**config.mk**
```make
export PLATFORM = ihp-sg13g2
export DESIGN_NAME = hazard_forward_unit_flat
export DESIGN_NICKNAME = d
export VERILOG_FILES = /design/src/rtl/hazard_forward_if.sv /design/src/rtl/hazard_forward_unit.sv /design/src/flat_wrapper.sv
export SDC_FILE = /design/constraint.sdc
export NUM_CORES = 1
export LEC_CHECK = 0
export ABC_AREA = 1
export CAP_MARGIN = 5
export CORE_UTILIZATION = 60
export CTS_BUF_LIST = sg13g2_buf_4 sg13g2_buf_8 sg13g2_buf_16
export CTS_CLUSTER_SIZE = 7
export DETAILED_ROUTE_END_ITERATION = 8
export DONT_BUFFER_PORTS = 1
export GPL_TIMING_DRIVEN = 0
export HOLD_SLACK_MARGIN = 0.03
export PLACE_DENSITY_LB_ADDON = 0.3
export SKIP_LAST_GASP = 1
export SYNTH_ARGS = -nofsm -noshare
export SYNTH_HDL_FRONTEND = slang
export SYNTH_SLANG_ARGS = --single-unit
```
**constraint.sdc**
```tcl
create_clock -name clk -period 1.9 [get_ports clk]
set_input_delay 0.19 -clock clk [delete_from_list [all_inputs] [get_ports clk]]
set_output_delay 0.19 -clock clk [all_outputs]
set_load 0.02 [all_outputs]
```
**src/rtl/hazard_forward_if.sv**
```systemverilog
// Bundle between the ID/EX/MEM/WB pipeline registers and the forwarding/hazard unit.
// The pipeline side is the master; the hazard unit is the slave.
interface hazard_forward_if #(
    parameter int REG_W = 3,
    parameter int CNT_W = 16
) ();
    logic [REG_W-1:0] rs_id;
    logic [REG_W-1:0] rt_id;
    logic [REG_W-1:0] rs_ex;
    logic [REG_W-1:0] rt_ex;
    logic [REG_W-1:0] rd_ex;
    logic             mem_read_ex;
    logic [REG_W-1:0] rd_mm;
    logic             wb_mm;
    logic [REG_W-1:0] rd_wb;
    logic             wb_wb;
    logic             flush;
    logic [1:0]       fwd_r1;
    logic [1:0]       fwd_r2;
    logic             stall;
    logic             bubble_ex;
    logic [CNT_W-1:0] stall_cnt;
    logic [CNT_W-1:0] fwd_cnt;

    modport master (
        output rs_id, rt_id, rs_ex, rt_ex, rd_ex, mem_read_ex,
        output rd_mm, wb_mm, rd_wb, wb_wb, flush,
        input  fwd_r1, fwd_r2, stall, bubble_ex, stall_cnt, fwd_cnt
    );

    modport slave (
        input  rs_id, rt_id, rs_ex, rt_ex, rd_ex, mem_read_ex,
        input  rd_mm, wb_mm, rd_wb, wb_wb, flush,
        output fwd_r1, fwd_r2, stall, bubble_ex, stall_cnt, fwd_cnt
    );
endinterface

```
**src/rtl/hazard_forward_unit.sv**
```systemverilog
// EX-stage operand forwarding (MEM over WB) and load-use stall FSM sized to the
// data-memory latency, with saturating stall/forward event counters.
module hazard_forward_unit #(
    parameter int REG_W    = 3,
    parameter int ZERO_REG = 1,
    parameter int LOAD_LAT = 1,
    parameter int CNT_W    = 16
) (
    input  logic             clk,
    input  logic             rst,
    hazard_forward_if.slave  bus
);
    localparam int WC_W = $clog2(LOAD_LAT) + 1;

    localparam logic [0:0] ST_IDLE = 1'b0;
    localparam logic [0:0] ST_WAIT = 1'b1;

    logic [0:0]       state_q, state_d;
    logic [WC_W-1:0]  wcnt_q, wcnt_d;
    logic [CNT_W-1:0] stall_cnt_q, stall_cnt_d;
    logic [CNT_W-1:0] fwd_cnt_q, fwd_cnt_d;

    logic       lu;
    logic       stall_fsm;
    logic       stall_o;
    logic [1:0] fwd_r1, fwd_r2;

    // A write to the hard-wired zero register carries no usable value.
    function automatic logic hit(input logic we, input logic [REG_W-1:0] rd,
                                 input logic [REG_W-1:0] src);
        return we && (rd == src) && !((ZERO_REG != 0) && (rd == '0));
    endfunction

    function automatic logic [1:0] fwd_sel(input logic [REG_W-1:0] src);
        logic [1:0] sel;
        sel = 2'b00;
        if (hit(bus.wb_mm, bus.rd_mm, src))      sel = 2'b10;
        else if (hit(bus.wb_wb, bus.rd_wb, src)) sel = 2'b01;
        return sel;
    endfunction

    always_comb begin
        fwd_r1 = fwd_sel(bus.rs_ex);
        fwd_r2 = fwd_sel(bus.rt_ex);
    end

    always_comb begin
        lu = bus.mem_read_ex
           && ((bus.rd_ex == bus.rs_id) || (bus.rd_ex == bus.rt_id))
           && !((ZERO_REG != 0) && (bus.rd_ex == '0));
    end

    // The IDLE cycle that detects the hazard is the first stall cycle; WAIT
    // supplies the remaining LOAD_LAT-1 cycles.
    always_comb begin
        state_d   = state_q;
        wcnt_d    = wcnt_q;
        stall_fsm = 1'b0;
        if (bus.flush) begin
            state_d = ST_IDLE;
            wcnt_d  = '0;
        end else begin
            case (state_q)
                ST_IDLE: begin
                    stall_fsm = lu;
                    if (lu && (LOAD_LAT > 1)) begin
                        state_d = ST_WAIT;
                        wcnt_d  = WC_W'(LOAD_LAT - 1);
                    end
                end
                ST_WAIT: begin
                    stall_fsm = 1'b1;
                    wcnt_d    = wcnt_q - WC_W'(1);
                    if (wcnt_q == WC_W'(1)) state_d = ST_IDLE;
                end
                default: begin
                    state_d = ST_IDLE;
                    wcnt_d  = '0;
                end
            endcase
        end
    end

    assign stall_o = stall_fsm && !rst;

    always_comb begin
        stall_cnt_d = stall_cnt_q;
        fwd_cnt_d   = fwd_cnt_q;
        if (stall_o && (stall_cnt_q != '1))
            stall_cnt_d = stall_cnt_q + CNT_W'(1);
        if (((fwd_r1 != 2'b00) || (fwd_r2 != 2'b00)) && (fwd_cnt_q != '1))
            fwd_cnt_d = fwd_cnt_q + CNT_W'(1);
    end

    always_ff @(posedge clk) begin
        if (rst) begin
            state_q     <= ST_IDLE;
            wcnt_q      <= '0;
            stall_cnt_q <= '0;
            fwd_cnt_q   <= '0;
        end else begin
            state_q     <= state_d;
            wcnt_q      <= wcnt_d;
            stall_cnt_q <= stall_cnt_d;
            fwd_cnt_q   <= fwd_cnt_d;
        end
    end

    assign bus.fwd_r1    = fwd_r1;
    assign bus.fwd_r2    = fwd_r2;
    assign bus.stall     = stall_o;
    assign bus.bubble_ex = stall_o;
    assign bus.stall_cnt = stall_cnt_q;
    assign bus.fwd_cnt   = fwd_cnt_q;

endmodule

```
**src/flat_wrapper.sv**
```systemverilog
// flat-port wrapper written by rule: the top's interface ports become plain ports
module hazard_forward_unit_flat 
#(
    parameter int REG_W    = 3,
    parameter int ZERO_REG = 1,
    parameter int LOAD_LAT = 1,
    parameter int CNT_W    = 16
)
  (clk, rst, bus_rs_id, bus_rt_id, bus_rs_ex, bus_rt_ex, bus_rd_ex, bus_mem_read_ex, bus_rd_mm, bus_wb_mm, bus_rd_wb, bus_wb_wb, bus_flush, bus_fwd_r1, bus_fwd_r2, bus_stall, bus_bubble_ex, bus_stall_cnt, bus_fwd_cnt);
  hazard_forward_if #(.REG_W(REG_W), .CNT_W(CNT_W)) bus_i ();
  input  logic clk;
  input  logic rst;
  input wire logic [$bits(bus_i.rs_id)-1:0] bus_rs_id;
  input wire logic [$bits(bus_i.rt_id)-1:0] bus_rt_id;
  input wire logic [$bits(bus_i.rs_ex)-1:0] bus_rs_ex;
  input wire logic [$bits(bus_i.rt_ex)-1:0] bus_rt_ex;
  input wire logic [$bits(bus_i.rd_ex)-1:0] bus_rd_ex;
  input wire logic [$bits(bus_i.mem_read_ex)-1:0] bus_mem_read_ex;
  input wire logic [$bits(bus_i.rd_mm)-1:0] bus_rd_mm;
  input wire logic [$bits(bus_i.wb_mm)-1:0] bus_wb_mm;
  input wire logic [$bits(bus_i.rd_wb)-1:0] bus_rd_wb;
  input wire logic [$bits(bus_i.wb_wb)-1:0] bus_wb_wb;
  input wire logic [$bits(bus_i.flush)-1:0] bus_flush;
  output wire logic [$bits(bus_i.fwd_r1)-1:0] bus_fwd_r1;
  output wire logic [$bits(bus_i.fwd_r2)-1:0] bus_fwd_r2;
  output wire logic [$bits(bus_i.stall)-1:0] bus_stall;
  output wire logic [$bits(bus_i.bubble_ex)-1:0] bus_bubble_ex;
  output wire logic [$bits(bus_i.stall_cnt)-1:0] bus_stall_cnt;
  output wire logic [$bits(bus_i.fwd_cnt)-1:0] bus_fwd_cnt;
  assign bus_i.rs_id = bus_rs_id;
  assign bus_i.rt_id = bus_rt_id;
  assign bus_i.rs_ex = bus_rs_ex;
  assign bus_i.rt_ex = bus_rt_ex;
  assign bus_i.rd_ex = bus_rd_ex;
  assign bus_i.mem_read_ex = bus_mem_read_ex;
  assign bus_i.rd_mm = bus_rd_mm;
  assign bus_i.wb_mm = bus_wb_mm;
  assign bus_i.rd_wb = bus_rd_wb;
  assign bus_i.wb_wb = bus_wb_wb;
  assign bus_i.flush = bus_flush;
  assign bus_fwd_r1 = bus_i.fwd_r1;
  assign bus_fwd_r2 = bus_i.fwd_r2;
  assign bus_stall = bus_i.stall;
  assign bus_bubble_ex = bus_i.bubble_ex;
  assign bus_stall_cnt = bus_i.stall_cnt;
  assign bus_fwd_cnt = bus_i.fwd_cnt;
  hazard_forward_unit #(.REG_W(REG_W), .ZERO_REG(ZERO_REG), .LOAD_LAT(LOAD_LAT), .CNT_W(CNT_W)) u_core (.clk(clk), .rst(rst), .bus(bus_i));
endmodule
```
### Word level (Yosys, flattened, before mapping)

Index checks and enable logic that the tools add are counted.

* bits in registers: 34
* input bits: 27
* output and inout port bits: 38
* logic and storage cells: 49

* add/subtract/negate cells: 3
* equal/unequal tests: 8
* multiplexer cells: 7
* bitwise operators: 1
* reduce and logical (&&, ||, !) cells: 26

Operators with widths (number)
* 16-bit by 1-bit adder with 16-bit output (second input constant): 2
* 16-bit != test (second input constant): 2
* 3-bit == test: 6
* 1-bit logical AND: 13
* 3-bit zero test: 3
* 1-bit zero test: 4
* 1-bit two-way mux: 4
* 2-bit two-way mux: 2
* 2-bit nonzero test: 2
* 3-bit OR reduction: 1
* 1-bit logical OR: 2
* 1-bit one-hot mux with 2 select lines: 1
* 2-bit OR reduction: 1
* 1-bit inverter: 1
* 1-bit subtractor (second input constant): 1

### Logic depth before layout (Yosys ltp)

Gate-level depths: netlist of run 1.

* depth after elaboration: 8
* gate-level depth with buffers: 12

### Least setup slack after synthesis of run 1

OpenSTA, ideal clock, no wires.

* kind: reg-to-reg
* start: register u_core.fwd_cnt_q[0] (netlist: u_core.bus.fwd_cnt[0])
* end: register u_core.fwd_cnt_q[5] (netlist: u_core.bus.fwd_cnt[5])
* library setup time: 0.121 ns
* data arrival time: 1.430 ns
* setup slack: 0.349 ns
* cell stages (with the launch flop): 12
* buffers on the path: 2
* path through: dfrbpq_1 -> nand2_2 -> nor3_2 -> nand4_1 -> nor3_2 -> nand3_1 -> nor3_2 -> nand3_1 -> buf_4 -> buf_16 -> a21oi_2 -> nor2b_1

* word-level cells in the longest chain between the ends: 2
* elaborated cells on any way between the ends: 3

Ends and longest elaborated chain
* start: declaration: line hazard_forward_unit.sv:21 `logic [CNT_W-1:0] fwd_cnt_q, fwd_cnt_d;`
* start signal: assignment: line hazard_forward_unit.sv:105 `fwd_cnt_q <= fwd_cnt_d;`
* branches (longest 2 deep; another with 16-bit by 1-bit adder with 16-bit output)

Several ways; the timed one is not identified.
A chain may end at the register's enable or synchronous reset.

### Final worst setup path of run 1

Same ends and word-level chain as after synthesis.

==> reports/metrics.yaml, run 1 <==
fmax_ghz: 0.553
synth_warnings: 1
path_max_fanout: 8
dieWidth_um: 116
cp_common_cell: "nor3_2"
grt_use_metal4_pct: 0.700
dp_hpwl_mm: 5.72
drv_fanout: 0
outcome: "complete, no violations"
cp-end-kind: "flop"
drv_slew: 0
drive_gt1_share_pct: 12.2
grt_overflow: 0
finalCritPeriodShare_pct: 95.1
seq_area_frac_synth_pct: 42.7
fin_area_sq_mm: 0.00456
multi_input_area_sq_mm: 0.00190
die-area_sq_mm: 0.0134
drc: 0
grt_pass1_vias: 1897
ir_drop_v: 0.00261
clockBufferDepth: 2
skew_ns: 0.00233
p_leak_nw: 117
busiest_layer: "Metal2"
drt_wl_total_mm: 7.82
setup_viol_count_final: 0
h-tree-depth: 3
gp_congestion: 0.538
coreArea_sq_mm: 0.00606
n_tap_cell: 0
wl_per_cell_um: 22.2
numClockSinks: 34
yosys-top-cells-area: "dfrbpq_1 43%, nand2_1 7.8%, xnor2_1 7.8%, a21oi_1 7.4%, nand3_1 6.7%"
start_kind: "flop"
clkLatencyLatePin_ns: 0.22
syn_to_final_growth_pct: 16.9
nFillCells: 272
cp_cell_sequence: "nand2_2 -> nor3_2 -> nand4_1 -> nor3_2 -> nand3_1 -> nor3_2 -> nand3_1 -> buf_4 -> buf_4 -> buf_16 -> buf_2 -> a21oi_2 -> nor2b_1"
cts_made_buffers: 9
critical-path-max-stage-delay_ns: 0.25
ant_nets: 0
diodes: 0
relSlewSlack_pct: 77.0
path_buf_inv: 4
grtUsagemetal2_pct: 22.0
worstMarginPinSlew_ns: 0.577
path_delay_family: "simple AND/OR/NAND/NOR gates"
finalPower_mw: 1.46
grt.metal3_usage_pct: 10.9
initial_core_util_pct: 64.4
syn_inst: 276
grt_max_degree: 9
timing.setup.tns_ns: 0
track_usage_pct: 8.00
io_buffers: 0
via_per_inst: 5.66
dpl_cell_area_sq_mm: 0.00421
ys_ff_latch: 34
nets: 376
ios: 65
drt_iter0_drc: 89
yosysTopAreaCell: "dfrbpq_1"
fp-row-count: 20
grt_pass1_wl_mm: 12.2
path_clk_slew_ns: 0.04
slowest_stage: "dfrbpq_2"
num_vias: 1999
hold_viol: 0
cts-root-buf: "buf_4"
crit_required_ns: 2.00
synth_cell_type_count: 28
synth_top_area_share_pct: 42.7
synth_area_per_cell_sq_um: 14.1
drt-pass1-iter-count: 4
cts_tree: "built"
period_minus_slack_ns: 1.81
max-cap-violations: 0
critical_path_arrival_ns: 1.91
hold_class: "in2reg"
grt_antenna_before_repair: 0
dieHeight_um: 116
crit_type: "reg2reg"
pwr_density_cell_mw_per_mm2: 321
syn_area_sq_mm: 0.00390
ctsHoldBuffers: 0
area.sequential_sq_mm: 0.00168
[worst reg2reg max path, stage by stage, from the launching register on]
cell and delay, ns:
dfrbpq_2 0.25, nand2_2 0.08, nor3_2 0.10, nand4_1 0.17, nor3_2 0.13, nand3_1 0.14, nor3_2 0.15, nand3_1 0.10
buf_4 0.10, buf_4 0.11, buf_16 0.09, buf_2 0.12, a21oi_2 0.07, nor2b_1 0.10
[cells by family (layout without fill, tap and decap cells)]
family / count (synthesis) / after routing / synth area share (%)
simple gates: 134 / 134 / 30.0
compound gates: 40 / 40 / 9.67
xor+xnor: 23 / 23 / 8.56
flops: 34 / 34 / 42.7
buf+inv: 44 / 88 / 8.88
other cells: 1 / 34 / 0.186
[Yosys cell counts, drive strengths merged]
| master | n |
|---|---|
| or3 | 1 |
| buf | 11 |
| nor4 | 1 |
| nor2 | 24 |
| dfrbpq | 34 |
| nand3 | 29 |
| tiehi | 1 |
| nand3b | 1 |
| and2 | 1 |
| a22oi | 2 |
| o21ai | 4 |
| nor2b | 7 |
| nand4 | 4 |
| nand2 | 46 |
| a21oi | 34 |
| xnor2 | 21 |
| and3 | 2 |
| xor2 | 2 |
| inv | 33 |
| nor3 | 13 |
| nand2b | 5 |
[routing by layer]
metal,up-vias,part of all wire [%],wire length [um]
Metal5,-,0.089,7
Metal1,1044,-,-
Metal4,2,7.2,565
Metal3,101,38,2940
Metal2,852,55,4310
[final timing paths]
check / cells past startpoint / to / slack (ns) / start
worst min-delay path: 2 / u_core.wcnt_q$_SDFFE_PP0P_ / 0.11 / bus_flush
worst max-delay path: 13 / u_core.bus.fwd_cnt[5]$_SDFFE_PP0P_ / 0.09 / u_core.bus.fwd_cnt[0]$_SDFFE_PP0P_
worst max register to register: 13 / u_core.bus.fwd_cnt[5]$_SDFFE_PP0P_ / 0.09 / u_core.bus.fwd_cnt[0]$_SDFFE_PP0P_
worst min register to register: 1 / u_core.state_q$_SDFF_PP0_ / 0.27 / u_core.wcnt_q$_SDFFE_PP0P_
[what timing repair did]
action,in CTS,in global routing
setup buffers,19,5
pin swaps,2,6
gates resized for setup,4,13
endpoints found under the setup margin,14,16
[power by group]
part           switching, mW  internal (mW)
Clock                  0.187          0.183
Sequential            0.0149          0.982
Combinational         0.0610         0.0362
Total                  0.263           1.20
[cells in the final DEF, fill, tap and decap left out, types with 2 or more instances in the layout]
master    Yosys  routed
nand2_1      42      40
nand2b_1      5       5
and3_1        2       2
xnor2_1      21      21
nor2b_1       7       6
a21oi_1      32      32
buf_1         5      30
a21oi_2       2       2
dfrbpq_1     34      27
inv_1        33      38
nand2_2       4       6
buf_4         2      12
tiehi         1      34
dfrbpq_2      0       7
buf_2         1       4
buf_8         2       2
o21ai_1       4       4
nor3_1        7       6
nor2_1       24      24
xor2_1        2       2
nor3_2        6       7
a22oi_1       2       2
nand3_1      29      29
nand4_1       4       4
[state kept, by name, summed over array words and instances (netlist names)]
name                  cells
u_core.bus.fwd_cnt       16
u_core.bus.stall_cnt     16
u_core.state_q            1
u_core.wcnt_q             1
[metrics by stage]
step | hold WS, ns | setup WS (ns) | util (%) | std cells
after floorplan | 0.243 | 0.349 | - | 309
final | 0.113 | 0.0932 | 75.2 | 353
after global placement | 0.256 | 0.151 | 68.3 | 309
after detailed placement | 0.259 | -0.260 | 69.4 | 318
after CTS | 0.103 | 0.0143 | 74.5 | 352
after global routing | 0.0941 | -0.0280 | 75.2 | 353
[area by class of cell]
cell class	instances	share of cell area, %
sequential	34	36.8
buffer	11	3.66
inverter	33	3.98
timing repair buffer	29	4.89
clock inverter	6	0.716
clock buffer	9	2.87
multi-input combinational	197	41.7
tie	34	5.41
No activity file was read; power rests on OpenSTA's default activity.
==> inputs of run 2 (changes only) <==
--- a/config.mk
+++ b/config.mk
@@ -15,6 +15,7 @@
 export GPL_TIMING_DRIVEN = 0
 export HOLD_SLACK_MARGIN = 0.03
 export PLACE_DENSITY_LB_ADDON = 0.3
+export RECOVER_POWER = 25
 export SKIP_LAST_GASP = 1
 export SYNTH_ARGS = -nofsm -noshare
 export SYNTH_HDL_FRONTEND = slang
==> constraint.sdc (replaced) <==
create_clock -name clk -period 2 [get_ports clk]
set_input_delay 0.2 -clock clk [delete_from_list [all_inputs] [get_ports clk]]
set_output_delay 0.2 -clock clk [all_outputs]
set_load 0.1 [all_outputs]
==> reports/metrics.yaml, run 2 (synthesis gave the netlist of run 1 again) <==
slowest_stage: "dfrbpq_2"
p_leak_nw: 110
p_comb_share_pct: 7.7
clockBufferDepth: 2
worst_slack_ns: -0.00467
outcome: "finished with violations"
cp-end-kind: "flop"
setup_viol_count_final: 1
drt-pass1-iter-count: 4
num_vias: 2046
path_delay_family: "simple AND/OR/NAND/NOR gates"
mostFrequentLayoutCell: "inv_1"
power_frac_clock_pct: 24.1
crit_type: "reg2reg"
wl_metal3_mm: 3.14
io_buffers: 0
nFillCells: 249
path_buf_inv: 2
diodes: 0
crit_start: "u_core.bus.stall_cnt[0]$_SDFFE_PP0P_"
grt_overflow: 0
grt.metal3_usage_pct: 10.9
nets: 380
drt_wl_total_mm: 8.08
skew_ns: 0.00825
switching_share_pct: 20.0
pwr-share-seq_pct: 68.2
ir_drop_v: 0.00178
wl_per_cell_um: 22.6
period_minus_slack_ns: 2.00
p_int_mw: 1.14
hold_viol: 0
initial_core_util_pct: 64.4
dp_hpwl_mm: 5.94
timing.setup.tns_ns: -0.00467
coreArea_sq_mm: 0.00606
grt_antenna_before_repair: 0
min_from: "bus_flush"
drv_slew: 0
track_usage_pct: 7.82
die-area_sq_mm: 0.0134
switchingPower_uw: 286
finalCritPeriodShare_pct: 100
drc: 0
drt_iter0_drc: 144
crit_required_ns: 2.09
dieWidth_um: 116
clkLatencyLatePin_ns: 0.22
reg2reg_to: "u_core.bus.stall_cnt[11]$_SDFFE_PP0P_"
relSlewSlack_pct: 59.9
violations: "setup timing"
drv_fanout: 0
grtUsagemetal2_pct: 21.9
holdWs_ns: 0.124
critical-path-max-stage-delay_ns: 0.36
path_max_fanout: 6
ant_nets: 0
max-cap-violations: 0
path_clk_slew_ns: 0.04
cp_cell_sequence: "nand2_2 -> nor3_2 -> nand4_1 -> nor3_2 -> nand3_1 -> nor3_2 -> nand3_1 -> buf_8 -> buf_2 -> nand2_2 -> nand2_2 -> a21oi_2"
ios: 65
busiest_layer: "Metal2"
fmax_ghz: 0.499
rr_startpoint: "u_core.bus.stall_cnt[0]$_SDFFE_PP0P_"
r2r_slack_ns: -0.005
metal4WireLength_um: 478
drive_gt1_share_pct: 16.2
hold_class: "in2reg"
fin_cells: 357
pre_cts_ws_ns: -0.503
final_cell_mix: "38 x inv_1, 37 x nand2_1, 34 x tiehi"
worstMarginPinSlew_ns: 1.01
h-tree-depth: 3
n_tap_cell: 0
placed_cells: 318
syn_to_final_growth_pct: 22.0
whs_path_depth: 2
hold_end: "u_core.wcnt_q$_SDFFE_PP0P_"
grt_pass1_vias: 1828
finalPower_mw: 1.43
cts_tree: "built"
grt_use_metal4_pct: 0
drt-metal2-wl_mm: 4.46
rsz0062_at_grt: "true"
rr_worst_depth: 12
via_per_inst: 5.73
dieHeight_um: 116
fp-row-count: 20
start_kind: "flop"
pwr_density_cell_mw_per_mm2: 300
cts_made_buffers: 9
numClockSinks: 34
grt_pass1_wl_mm: 11.7
gp_congestion: 0.534
cts-root-buf: "buf_4"
grt_max_degree: 9
critical_path_arrival_ns: 2.09
run 2: cell count changes in the layout (fill, tap and decap cells not counted), sizes merged:
| cell | delta |
|---|---|
| buf | +4 |
run 2: how the worst max path moves through the flow:
stage | endpoint | cells past startpoint
final | u_core.bus.stall_cnt[11]$_SDFFE_PP0P_ | 12
after CTS | u_core.bus.fwd_cnt[5]$_SDFFE_PP0P_ | 13
after floorplan | bus_fwd_r1[0] | 5
after detailed placement | u_core.bus.fwd_cnt[5]$_SDFFE_PP0P_ | 13
after global routing | u_core.bus.stall_cnt[11]$_SDFFE_PP0P_ | 12
after global placement | u_core.bus.fwd_cnt[5]$_SDFFE_PP0P_ | 11
run 2: timing repair:
item | in CTS | in global routing
gates resized for setup | 14 | 25
hold buffers | 0 | 0
pin swaps | 5 | 16
setup endpoints to repair | 32 | 19
setup buffers | 14 | 14
run 2: through the flow:
| step | area, sq um | util, % |
|---|---|---|
| floorplan | 4160 | - |
| global placement | 4160 | 68.6 |
| detailed placement | 4220 | 69.7 |
| CTS | 4520 | 74.6 |
| global route | 4760 | 78.5 |
| finish | 4760 | 78.5 |
run 2: cell type report:
cell class / count / area, sq um / area share, %
multi-input combinational: 197 / 1950 / 40.9
buffer: 10 / 192 / 4.04
inverter: 33 / 181 / 3.81
clock buffer: 9 / 131 / 2.74
tie: 34 / 247 / 5.18
timing repair buffer: 34 / 345 / 7.24
clock inverter: 6 / 32.7 / 0.686
sequential: 34 / 1680 / 35.4
run 2: power groups by stage:
stage / logic [mW] / clock network, mW / registers, mW
3_3_place_gp: 0.0967 / 0 / 0.984
6_report: 0.110 / 0.345 / 0.975
4_1_cts: 0.104 / 0.354 / 0.975
2_1_floorplan: 0.0856 / 0 / 0.981
5_1_grt: 0.120 / 0.385 / 0.976
3_5_place_dp: 0.103 / 0 / 0.984
run 2: metal layers:
| metal | vias to the layer above | part of all wire (%) |
|---|---|---|
| Metal1 | 1040 | - |
| Metal2 | 931 | 55 |
| Metal3 | 75 | 39 |
| Metal4 | 0 | 5.9 |
| Metal5 | - | 0 |
==> inputs of run 3 (changes only) <==
--- a/config.mk
+++ b/config.mk
@@ -7,9 +7,9 @@
 export LEC_CHECK = 0
 export ABC_AREA = 1
 export CAP_MARGIN = 5
-export CORE_UTILIZATION = 60
+export CORE_UTILIZATION = 55
 export CTS_BUF_LIST = sg13g2_buf_4 sg13g2_buf_8 sg13g2_buf_16
-export CTS_CLUSTER_SIZE = 7
+export CTS_CLUSTER_SIZE = 5
 export DETAILED_ROUTE_END_ITERATION = 8
 export DONT_BUFFER_PORTS = 1
 export GPL_TIMING_DRIVEN = 0
==> constraint.sdc (replaced) <==
create_clock -name clk -period 2.05 [get_ports clk]
set_input_delay 0.205 -clock clk [delete_from_list [all_inputs] [get_ports clk]]
set_output_delay 0.205 -clock clk [all_outputs]
set_load 0.1 [all_outputs]
==> reports/metrics.yaml, run 3 (synthesis gave the netlist of run 1 again) <==
outcome: "complete, no violations"
setup_viol_count_final: 0
syn_to_final_growth_pct: 18.5
wl_per_cell_um: 21.9
clockBufferDepth: 2
path_max_fanout: 8
num_vias: 1956
n_tap_cell: 0
drv_slew: 0
drt_iter0_drc: 100
ir_drop_v: 0.00216
ant_nets: 0
worstMarginPinSlew_ns: 0.992
metal4WireLength_um: 373
clkLatencyLatePin_ns: 0.22
coreArea_sq_mm: 0.00663
ios: 65
critical-path-max-stage-delay_ns: 0.36
numClockSinks: 34
hold_class: "in2reg"
grt_pass1_wl_mm: 11.6
fin_area_sq_mm: 0.00462
max-cap-violations: 0
critical_path_arrival_ns: 2.12
drive_gt1_share_pct: 13.8
slowest_stage: "dfrbpq_2"
top_layer: "Metal5"
dpl_cell_area_sq_mm: 0.00422
drc: 0
finalPower_mw: 1.39
die-area_sq_mm: 0.0142
grt_pass1_vias: 1881
cts_tree: "built"
cts_made_buffers: 9
gp_congestion: 0.519
path_clk_slew_ns: 0.04
fin_cells: 349
h-tree-depth: 3
start_kind: "flop"
grt_overflow: 0
finalCritPeriodShare_pct: 99.0
placed_cells: 317
path_buf_inv: 3
hold_viol: 0
cp-end-kind: "flop"
drt-pass1-iter-count: 4
dieWidth_um: 119
relSlewSlack_pct: 60.4
pwr_density_cell_mw_per_mm2: 300
initial_core_util_pct: 58.8
rsz0062_at_grt: "true"
ctsHoldBuffers: 0
final_cell_mix: "39 x inv_1, 39 x nand2_1, 34 x tiehi"
via_per_inst: 5.60
fmax_ghz: 0.493
cts-root-buf: "buf_4"
grt_antenna_before_repair: 0
timing.setup.tns_ns: 0
dp_hpwl_mm: 5.76
drt_wl_total_mm: 7.65
p_leak_nw: 146
dieHeight_um: 119
skew_ns: 0.00551
wl_metal3_mm: 3.06
fp-row-count: 21
cp_cell_sequence: "nand2_2 -> nor3_2 -> nand4_1 -> nor3_2 -> nand3_1 -> nor3_2 -> nand3_1 -> buf_8 -> buf_16 -> buf_16 -> nand3_1 -> nand2_1 -> nor2_1"
grt_max_degree: 9
crit_type: "reg2reg"
drt-metal2-wl_mm: 4.20
path_delay_family: "simple AND/OR/NAND/NOR gates"
crit_required_ns: 2.14
io_buffers: 0
drv_fanout: 0
nets: 372
track_usage_pct: 7.28
period_minus_slack_ns: 2.03
diodes: 0
==> run 3: changes by cell type in the layout (fill, tap and decap cells not counted), sizes merged <==
cell,change
buf,-8
==> run 3: metal layers <==
layer	global-route usage, %	vias up
Metal1	-	1028
Metal2	19.0	876
Metal3	11.1	50
Metal4	0	2
Metal5	0	-
==> run 3: repair_timing <==
action / in CTS / in global routing
setup buffers: 5 / 13
gates resized for setup: 11 / 16
pin swaps: 2 / 10
endpoints found under the hold margin: 0 / 0
endpoints found under the setup margin: 26 / 20
==> run 3: worst paths after layout <==
path,start,end,slack [ns],cells after the start
hold / removal,bus_flush,u_core.wcnt_q$_SDFFE_PP0P_,0.15,2
hold reg to reg,u_core.wcnt_q$_SDFFE_PP0P_,u_core.state_q$_SDFF_PP0_,0.27,1
setup reg to reg,u_core.bus.stall_cnt[0]$_SDFFE_PP0P_,u_core.bus.stall_cnt[1]$_SDFFE_PP0P_,0.02,13
setup / recovery,u_core.bus.stall_cnt[0]$_SDFFE_PP0P_,u_core.bus.stall_cnt[1]$_SDFFE_PP0P_,0.02,13
==> run 3: power by group <==
| part | total (mW) | internal, mW | switching, mW |
|---|---|---|---|
| combinational | 0.102 | 0.0326 | 0.0691 |
| sequential | 0.951 | 0.910 | 0.0411 |
| clock | 0.334 | 0.170 | 0.164 |
==> run 3: area by class of cell <==
cell class                 instances  area (sq um)
multi-input combinational        197          1940
timing repair buffer              26           243
clock inverter                     6          32.7
buffer                            10           174
sequential                        34          1680
fill                             321          2010
inverter                          33           180
clock buffer                       9           131
tie                               34           247
==> run 3: metrics by stage <==
stage / setup slack, ns / util [%] / hold slack [ns]
2_1_floorplan: 0.109 / - / 0.243
6_report: 0.0202 / 69.7 / 0.146
5_1_grt: -0.105 / 69.7 / 0.128
3_5_place_dp: -0.408 / 63.6 / 0.256
3_3_place_gp: -0.0468 / 62.7 / 0.256
4_1_cts: 0.00476 / 66.9 / 0.134
